**src/rtl/stack_pkg.sv**
```systemverilog
// Shared stack constants and types.
// Used by the pointer controller and the datapath.
package stack_pkg;
    localparam int DW    = 8;
    localparam int AW    = 3;
    localparam int DEPTH = 2 ** AW;

    typedef logic [DW-1:0] stack_word_t;
    typedef logic [AW-1:0] stack_addr_t;
endpackage

```
**src/rtl/stack_datapath_if.sv**
```systemverilog
// Bundle between controller/driver and the stack datapath.
// Slave side is the datapath.
interface stack_datapath_if;
    import stack_pkg::*;

    logic        push;
    logic        pop;
    stack_word_t din;
    stack_addr_t addr;
    logic        wen;
    logic        empty;
    logic        full;
    logic        err_clr;
    stack_word_t dout;
    logic        dout_valid;
    stack_word_t top_data;
    logic        top_valid;
    logic        ovf_err;
    logic        unf_err;

    modport slave (
        input  push, pop, din, addr, wen, empty, full, err_clr,
        output dout, dout_valid, top_data, top_valid, ovf_err, unf_err
    );

    modport master (
        output push, pop, din, addr, wen, empty, full, err_clr,
        input  dout, dout_valid, top_data, top_valid, ovf_err, unf_err
    );
endinterface

```
**src/rtl/stack_regfile.sv**
```systemverilog
// DEPTH x DW storage, one sync write port, one async read port.
// Contents are intentionally not reset.
module stack_regfile
    import stack_pkg::*;
(
    input  logic        clk,
    input  logic        we,
    input  stack_addr_t waddr,
    input  stack_word_t wdata,
    input  stack_addr_t raddr,
    output stack_word_t rdata
);
    stack_word_t mem_q [DEPTH];

    // Write the addressed entry when the controller enables it.
    always_ff @(posedge clk) begin
        if (we) begin
            mem_q[waddr] <= wdata;
        end
    end

    assign rdata = mem_q[raddr];
endmodule

```
**src/rtl/stack_datapath.sv**
```systemverilog
// Stack storage stage: push capture, forwarded read, pop output
// and sticky overflow/underflow flags.
module stack_datapath
    import stack_pkg::*;
(
    input  logic       clk,
    input  logic       rst,
    stack_datapath_if.slave bus
);
    stack_word_t din_q, din_d;
    stack_word_t dout_q, dout_d;
    logic        dv_q, dv_d;
    logic        ovf_q, ovf_d;
    logic        unf_q, unf_d;
    stack_word_t mem_rd;
    stack_word_t rd;
    logic        push_ok;
    logic        pop_ok;
    logic        ovf_evt;
    logic        unf_evt;

    assign push_ok = bus.push & ~bus.full;
    assign pop_ok  = bus.pop & ~bus.push & ~bus.empty;
    assign ovf_evt = bus.push & bus.full;
    assign unf_evt = bus.pop & ~bus.push & bus.empty;

    stack_regfile u_rf (
        .clk   (clk),
        .we    (bus.wen),
        .waddr (bus.addr),
        .wdata (din_q),
        .raddr (bus.addr),
        .rdata (mem_rd)
    );

    // Pending write is not yet in the array, so forward it.
    assign rd = bus.wen ? din_q : mem_rd;

    // Next-state for push staging, pop output and error flags.
    always_comb begin
        din_d  = din_q;
        dout_d = dout_q;
        dv_d   = 1'b0;
        if (push_ok) begin
            din_d = bus.din;
        end
        if (pop_ok) begin
            dout_d = rd;
            dv_d   = 1'b1;
        end
        ovf_d = (ovf_q & ~bus.err_clr) | ovf_evt;
        unf_d = (unf_q & ~bus.err_clr) | unf_evt;
    end

    // State registers with asynchronous active-low reset.
    always_ff @(posedge clk or negedge rst) begin
        if (!rst) begin
            din_q  <= '0;
            dout_q <= '0;
            dv_q   <= 1'b0;
            ovf_q  <= 1'b0;
            unf_q  <= 1'b0;
        end else begin
            din_q  <= din_d;
            dout_q <= dout_d;
            dv_q   <= dv_d;
            ovf_q  <= ovf_d;
            unf_q  <= unf_d;
        end
    end

    assign bus.dout       = dout_q;
    assign bus.dout_valid = dv_q;
    assign bus.top_data   = rd;
    assign bus.top_valid  = ~bus.empty;
    assign bus.ovf_err    = ovf_q;
    assign bus.unf_err    = unf_q;
endmodule

```
**src/flat_wrapper.sv**
```systemverilog
// flat-port wrapper written by rule: the top's interface ports become plain ports
module stack_datapath_flat import stack_pkg::*;
  (clk, rst, bus_push, bus_pop, bus_din, bus_addr, bus_wen, bus_empty, bus_full, bus_err_clr, bus_dout, bus_dout_valid, bus_top_data, bus_top_valid, bus_ovf_err, bus_unf_err);
  stack_datapath_if bus_i ();
  input  logic clk;
  input  logic rst;
  input wire logic [$bits(bus_i.push)-1:0] bus_push;
  input wire logic [$bits(bus_i.pop)-1:0] bus_pop;
  input wire logic [$bits(bus_i.din)-1:0] bus_din;
  input wire logic [$bits(bus_i.addr)-1:0] bus_addr;
  input wire logic [$bits(bus_i.wen)-1:0] bus_wen;
  input wire logic [$bits(bus_i.empty)-1:0] bus_empty;
  input wire logic [$bits(bus_i.full)-1:0] bus_full;
  input wire logic [$bits(bus_i.err_clr)-1:0] bus_err_clr;
  output wire logic [$bits(bus_i.dout)-1:0] bus_dout;
  output wire logic [$bits(bus_i.dout_valid)-1:0] bus_dout_valid;
  output wire logic [$bits(bus_i.top_data)-1:0] bus_top_data;
  output wire logic [$bits(bus_i.top_valid)-1:0] bus_top_valid;
  output wire logic [$bits(bus_i.ovf_err)-1:0] bus_ovf_err;
  output wire logic [$bits(bus_i.unf_err)-1:0] bus_unf_err;
  assign bus_i.push = bus_push;
  assign bus_i.pop = bus_pop;
  assign bus_i.din = bus_din;
  assign bus_i.addr = bus_addr;
  assign bus_i.wen = bus_wen;
  assign bus_i.empty = bus_empty;
  assign bus_i.full = bus_full;
  assign bus_i.err_clr = bus_err_clr;
  assign bus_dout = bus_i.dout;
  assign bus_dout_valid = bus_i.dout_valid;
  assign bus_top_data = bus_i.top_data;
  assign bus_top_valid = bus_i.top_valid;
  assign bus_ovf_err = bus_i.ovf_err;
  assign bus_unf_err = bus_i.unf_err;
  stack_datapath u_core (.clk(clk), .rst(rst), .bus(bus_i));
endmodule
```
**config.mk**
```make
export PLATFORM = ihp-sg13g2
export DESIGN_NAME = stack_datapath_flat
export DESIGN_NICKNAME = d
export VERILOG_FILES = /design/src/rtl/stack_pkg.sv /design/src/rtl/stack_datapath_if.sv /design/src/rtl/stack_regfile.sv /design/src/rtl/stack_datapath.sv /design/src/flat_wrapper.sv
export SDC_FILE = /design/constraint.sdc
export NUM_CORES = 1
export LEC_CHECK = 0
export BUFFER_PORTS_ARGS = -buffer_cell sg13g2_buf_2
export CAP_MARGIN = 40
export CORE_ASPECT_RATIO = 1.5
export CORE_MARGIN = 35
export CORE_UTILIZATION = 36
export CTS_BUF_LIST = sg13g2_buf_16
export DETAILED_ROUTE_END_ITERATION = 12
export HOLD_SLACK_MARGIN = 0.15
export SKIP_CTS_REPAIR_TIMING = 1
export SYNTH_ARGS = -nofsm -noshare
export SYNTH_HDL_FRONTEND = slang
export SYNTH_SLANG_ARGS = --single-unit
```
**constraint.sdc**
```tcl
create_clock -name clk -period 1.2 [get_ports clk]
set_input_delay 0.12 -clock clk [delete_from_list [all_inputs] [get_ports clk]]
set_output_delay 0.12 -clock clk [all_outputs]
set_load 0.01 [all_outputs]
```
==> results of run 1 <==
final cells by class:
cell class	instances	area, µm²
clock buffers	17	771
tie cells	64	464
clock inverters	13	70.8
multi-input cells	222	2910
repair buffers	95	989
inverters	10	56.2
fillers	1123	10500
flip-flops and latches	83	4070
registers in the layout, indices dropped and copies added, names as in the netlist:
name and count:
u_core.bus.ovf_err 1, u_core.din_q 8, u_core.u_rf.mem_q 64, u_core.bus.dout_valid 1
u_core.bus.unf_err 1, u_core.bus.dout 8
worst min path at each step:
stage | start | to | slack (ns)
after global routing | bus_pop | u_core.bus.dout[5] | 0.20
after global placement | u_core.bus.unf_err | u_core.bus.unf_err | 0.28
after floorplan | rst | u_core.bus.dout[0] | 0.22
after CTS | bus_din[3] | u_core.din_q[3] | 0.08
final | bus_empty | u_core.bus.dout[7] | 0.20
after detailed placement | u_core.bus.unf_err | u_core.bus.unf_err | 0.30
routing by layer:
layer   global-route usage  routed length, µm  part of all wire  up-vias
Metal1                   -                  -                 -     1509
Metal2               0.108               7730              0.56     1328
Metal3              0.0613               5670              0.41       59
Metal4                   0                456             0.033        0
Metal5                   0                  0                 0        -
critical path: cells and delay by family, from the launching register on:
| kind | cells | cell delay, ns |
|---|---|---|
| flops | 1 | 0.17 |
| buf+inv | 1 | 0.11 |
| compound gates | 2 | 0.33 |
| mux | 2 | 0.22 |
logic make-up (layout without fill, tap and decap cells):
family          count (synthesis)  count (layout)  share of synthesized area
buf+inv                        33             135                     0.0555
other cells                     1              64                   0.000983
flops                          83              83                      0.551
mux                            87              87                      0.219
simple gates                   95              95                      0.118
compound gates                 40              40                     0.0555
power by group:
group / total (µW) / internal (µW) / switching [µW]
sequential: 4970 / 4710 / 259
clock: 2970 / 2070 / 898
combinational: 1150 / 668 / 483
total: 9090 / 7450 / 1640
cells in the final DEF (no fill, tap or decap), types with 13 or more instances in the layout:
cell type / n
inv_1: 22
o21ai_1: 18
mux2_1: 85
buf_16: 17
dfrbpq_1: 82
nand2_1: 20
nor2_1: 13
nand2b_1: 14
buf_1: 30
buf_2: 44
tiehi: 64
through the flow:
step	TNS, ns	power (µW)
2_1_floorplan	0	5720
3_3_place_gp	0	6080
3_5_place_dp	0	6110
4_1_cts	-0.0110	9100
5_1_grt	-0.121	9430
6_report	0	9090
==> impl_metrics.env, run 1 <==
export IMPL_status="finished, violations left"
export IMPL_violations="max-fanout violations"
export IMPL_grt_pass1_wl_um=21100
export IMPL_die_w_um=187
export IMPL_cts_made_buffers=17
export IMPL_finish_utilization=0.470
export IMPL_cts_max_path_buffers=2
export IMPL_area_growth_pct=26.4
export IMPL_criticalPathCategory="flop to primary output"
export IMPL_required_ns=1.08
export IMPL_synthMostInstantiatedCell="mux2_1"
export IMPL_whs_path_depth=4
export IMPL_irDropWorstVdd_v=0.0108
export IMPL_period_needed_ns=1.18
export IMPL_drv_fanout=1
export IMPL_cts_tree="done"
export IMPL_synth_cell_type_count=32
export IMPL_syn_area_um2=7380
export IMPL_grt_overflow=0
export IMPL_ys_warnings_count=1
export IMPL_critPathSlowestCell="a221oi_1"
export IMPL_cap_violations=0
export IMPL_p_leak_uw=0.727
export IMPL_place_inst=459
export IMPL_clk_pin_slew_ns=0.02
export IMPL_cts_max_level=4
export IMPL_diodes=0
export IMPL_port_buffers=38
export IMPL_end_kind="primary output"
export IMPL_reg2reg_from="u_core.u_rf.mem_q[7][4]"
export IMPL_cts_num_sinks=83
export IMPL_dpl_cell_area_um2=8250
export IMPL_reg2reg_slack_ns=0.31
export IMPL_grt_pass1_vias=3048
export IMPL_path_cells="mux2_1 -> mux2_1 -> a221oi_1 -> a21oi_1 -> buf_2"
export IMPL_final_area_um2=9330
export IMPL_track_usage=0.0413
export IMPL_relSlewSlack=0.902
export IMPL_r2r_end="u_core.bus.dout[4]"
export IMPL_ant_nets=0
export IMPL_cts_root_buf="buf_16"
export IMPL_clock_skew_ns=0.00213
export IMPL_gp_congestion=0.517
export IMPL_final_max_slew_viol_count=0
export IMPL_core_area_um2=19800
export IMPL_rsz0062_at_grt="yes"
export IMPL_cp_slowest_stage_delay_ns=0.20
export IMPL_timing_critical_path_to="bus_top_data[3]"
export IMPL_crit_arrival_ns=1.06
export IMPL_setup_worst_path_start="u_core.u_rf.mem_q[5][3]"
export IMPL_num_io_pins=39
export IMPL_dp_hpwl_um=10700
export IMPL_synth_seq_cells=83
export IMPL_die_h_um=245
export IMPL_synth_main_ff_cell="dfrbpq_1"
export IMPL_power_density_nw_per_um2=974
export IMPL_whs_ns=0.204
export IMPL_avgSynthCellArea_um2=21.8
export IMPL_drt_total_wl_um=13800
export IMPL_dieArea_um2=45900
export IMPL_post_place_ws_ns=0.0199
export IMPL_crit_path_start_kind="flop"
export IMPL_first_pass_iters=4
export IMPL_antenna_found_initial=0
export IMPL_hold_violations=0
export IMPL_min_period_over_period=0.983
export IMPL_tightest_slew_ns=0.246
export IMPL_nets=512
export IMPL_viasPerCell=5.75
export IMPL_stdcell_count=504
export IMPL_drive_above_1_share=0.173
export IMPL_vias=2896
export IMPL_drc=0
export IMPL_netlist_top_cells_area="dfrbpq_1 55%, mux2_1 21%, o21ai_1 2.2%"
export IMPL_grt_max_degree=17
export IMPL_yosysSeqAreaShare=0.551
export IMPL_crit_top_cell="mux2_1"
export IMPL_rows=45
export IMPL_fmax_mhz=848
export IMPL_tap_cells=0
export IMPL_setup_ws_ns=0.0204
export IMPL_drt_iter0_drc=102
export IMPL_reg2reg_depth=5
export IMPL_routedWlPerCell_um=27.5
export IMPL_synth_cells=339
export IMPL_synth_top_cells_by_count="85 x mux2_1, 83 x dfrbpq_1, 20 x nand2_1"
export IMPL_synth_largest_area_cell="dfrbpq_1"
export IMPL_clk_latency_ns=0.21
export IMPL_initial_core_util=0.372
export IMPL_hold_path_class="primary input to flop"
export IMPL_finalSetupViolations=0
export IMPL_synth_top_cell_area_share=0.551
export IMPL_crit_path_max_fanout=2
(Power assumes the default switching activity.)
==> run 2: changes to the inputs <==
--- a/config.mk
+++ b/config.mk
@@ -10,8 +10,9 @@
 export CORE_ASPECT_RATIO = 1.5
 export CORE_MARGIN = 35
-export CORE_UTILIZATION = 36
+export CORE_UTILIZATION = 59
 export CTS_BUF_LIST = sg13g2_buf_16
 export DETAILED_ROUTE_END_ITERATION = 12
 export HOLD_SLACK_MARGIN = 0.15
+export PLACE_DENSITY = 0.82
 export SKIP_CTS_REPAIR_TIMING = 1
 export SYNTH_ARGS = -nofsm -noshare
==> constraint.sdc (replaced) <==
create_clock -name clk -period 1.2 [get_ports clk]
set_input_delay 0.24 -clock clk [delete_from_list [all_inputs] [get_ports clk]]
set_output_delay 0.24 -clock clk [all_outputs]
set_load 0.01 [all_outputs]
==> run 2 against run 1 <==
  * The run ends with max-fanout violations, negative setup slack unresolved
  * Via count is 9.5% higher
  * Wire length is 9.5% higher
  * Die area shrank 27%
  * Global-route usage rose by 1.8 points
  * Setup slack got worse by 0.13 ns
  * Count of clock-buffer cells in the layout did not move
  * Cell area is 4.8% higher
  * Sequential cell count did not move
  * Sequential share of layout area down 1.9 points
  * Largest cell class unchanged
==> impl_metrics.env, run 2 (same netlist as run 1, synthesis figures left out) <==
export IMPL_drt_iter0_drc=200
export IMPL_swShare=0.188
export IMPL_setup_ws_ns=-0.108
export IMPL_internal_power_uw=7540
export IMPL_post_place_ws_ns=-0.131
export IMPL_relSlewSlack=0.896
export IMPL_track_usage=0.0588
export IMPL_cts_num_sinks=83
export IMPL_grt_pass1_vias=3183
export IMPL_hold_path_class="primary input to flop"
export IMPL_period_needed_ns=1.31
export IMPL_status="finished, violations left"
export IMPL_fmax_mhz=765
export IMPL_drt_total_wl_um=15200
export IMPL_criticalPathCategory="primary input to primary output"
export IMPL_gp_congestion=0.504
export IMPL_clk_pin_slew_ns=0.02
export IMPL_min_period_over_period=1.09
export IMPL_viasPerCell=6.04
export IMPL_die_w_um=161
export IMPL_power_density_nw_per_um2=949
export IMPL_dieArea_um2=33400
export IMPL_cts_tree="done"
export IMPL_nFillCells=369
export IMPL_area_growth_pct=32.5
export IMPL_cts_made_buffers=17
export IMPL_die_h_um=207
export IMPL_num_io_pins=39
export IMPL_dp_hpwl_um=10500
export IMPL_core_area_um2=12100
export IMPL_p_leak_uw=0.247
export IMPL_grt_max_degree=17
export IMPL_layout_commonest_cell="mux2_1"
export IMPL_clk_latency_ns=0.22
export IMPL_drc=0
export IMPL_cts_root_buf="buf_16"
export IMPL_diodes=0
export IMPL_grt_overflow=0
export IMPL_initial_core_util=0.612
export IMPL_whs_ns=0.206
export IMPL_port_buffers=38
export IMPL_reg2reg_depth=5
export IMPL_tightest_slew_ns=0.260
export IMPL_vias=3170
export IMPL_top_register="u_core.u_rf.mem_q"
export IMPL_violations="max-fanout violations, negative setup slack"
export IMPL_drv_fanout=1
export IMPL_drive_above_1_share=0.230
export IMPL_cts_max_path_buffers=2
export IMPL_grt_pass1_wl_um=22000
export IMPL_p_seq_frac=0.540
export IMPL_combinationalPowerShare=0.140
export IMPL_required_ns=0.96
export IMPL_crit_path_start_kind="primary input"
export IMPL_cts_max_level=4
export IMPL_clock_skew_ns=0.0229
export IMPL_rsz0062_at_grt="yes"
export IMPL_rows=35
export IMPL_p_clk_frac=0.320
export IMPL_routedWlPerCell_um=28.9
export IMPL_first_pass_iters=4
export IMPL_whs_path_depth=2
export IMPL_crit_path_max_fanout=8
export IMPL_final_max_slew_viol_count=0
export IMPL_switchingPower_uw=1750
export IMPL_ant_nets=0
export IMPL_nets=533
export IMPL_finish_utilization=0.811
export IMPL_irDropWorstVdd_v=0.00663
export IMPL_final_cell_mix="85 x mux2_1, 74 x dfrbpq_1, 64 x tiehi, 47 x buf_2, 47 x buf_1"
export IMPL_antenna_found_initial=0
export IMPL_tap_cells=0
export IMPL_end_kind="primary output"
export IMPL_crit_arrival_ns=1.07
export IMPL_largest_register_ffs=64
export IMPL_hold_violations=0
export IMPL_cap_violations=0
export IMPL_finalSetupViolations=7
-- run 2: changes by cell type in the layout (fill, tap and decap cells not counted), moves of 5 or more --
cell	previous run	this run
buf_8	5	10
dfrbpq_2	1	9
buf_16	17	23
dlygate4sd3_1	12	0
buf_1	30	47
dfrbpq_1	82	74
-- run 2: critical path: stages --
cell,delay (ns)
buf_16,0.06
buf_16,0.08
buf_16,0.07
nand2_2,0.03
nand3_1,0.07
a221oi_1,0.27
a21oi_1,0.13
buf_2,0.11
-- run 2: stage by stage --
step / power, µW / cell area (µm²) / cells / setup TNS [ns]
final: 9280 / 9780 / 525 / -0.551
after CTS: 9180 / 9420 / 514 / -1.02
after global routing: 9580 / 9780 / 525 / -1.14
after floorplan: 5720 / 7840 / 402 / 0
after detailed placement: 6160 / 8580 / 484 / -2.15
after global placement: 6100 / 8580 / 484 / -1.20
-- run 2: cell type report --
class / count / area (µm²) / share of cell area
Sequential cell: 83 / 4080 / 0.417
Multi-Input combinational cell: 222 / 2980 / 0.304
Timing Repair Buffer: 116 / 1360 / 0.139
Clock buffer: 17 / 771 / 0.0788
Tie cell: 64 / 464 / 0.0475
Clock inverter: 13 / 70.8 / 0.00723
Inverter: 10 / 56.2 / 0.00575
-- run 2: path summary, 6_finish.rpt --
check,from,to,slack [ns]
min in group asynchronous,rst,u_core.din_q[3],0.22
max in group asynchronous,rst,u_core.din_q[7],0.67
hold / removal,bus_din[3],u_core.din_q[3],0.21
hold reg to reg,u_core.bus.ovf_err,u_core.bus.ovf_err,0.31
setup / recovery,bus_addr[0],bus_top_data[2],-0.11
setup reg to reg,u_core.u_rf.mem_q[4][3],u_core.bus.dout[3],0.21
-- run 2: power groups by stage --
stage	logic, µW	clock network [µW]	registers (µW)
floorplan	821	0	4900
global placement	1130	0	4970
detailed placement	1160	0	5000
CTS	1190	3000	4980
global route	1420	3100	5060
finish	1300	2980	5010
-- run 2: layer usage --
| metal | vias to the layer above | routed length [µm] | GRT usage |
|---|---|---|---|
| Metal2 | 1502 | 8550 | 0.156 |
| Metal4 | 2 | 567 | 0.000805 |
| Metal5 | - | 3 | 0 |
| Metal1 | 1556 | - | - |
| Metal3 | 110 | 6040 | 0.0865 |
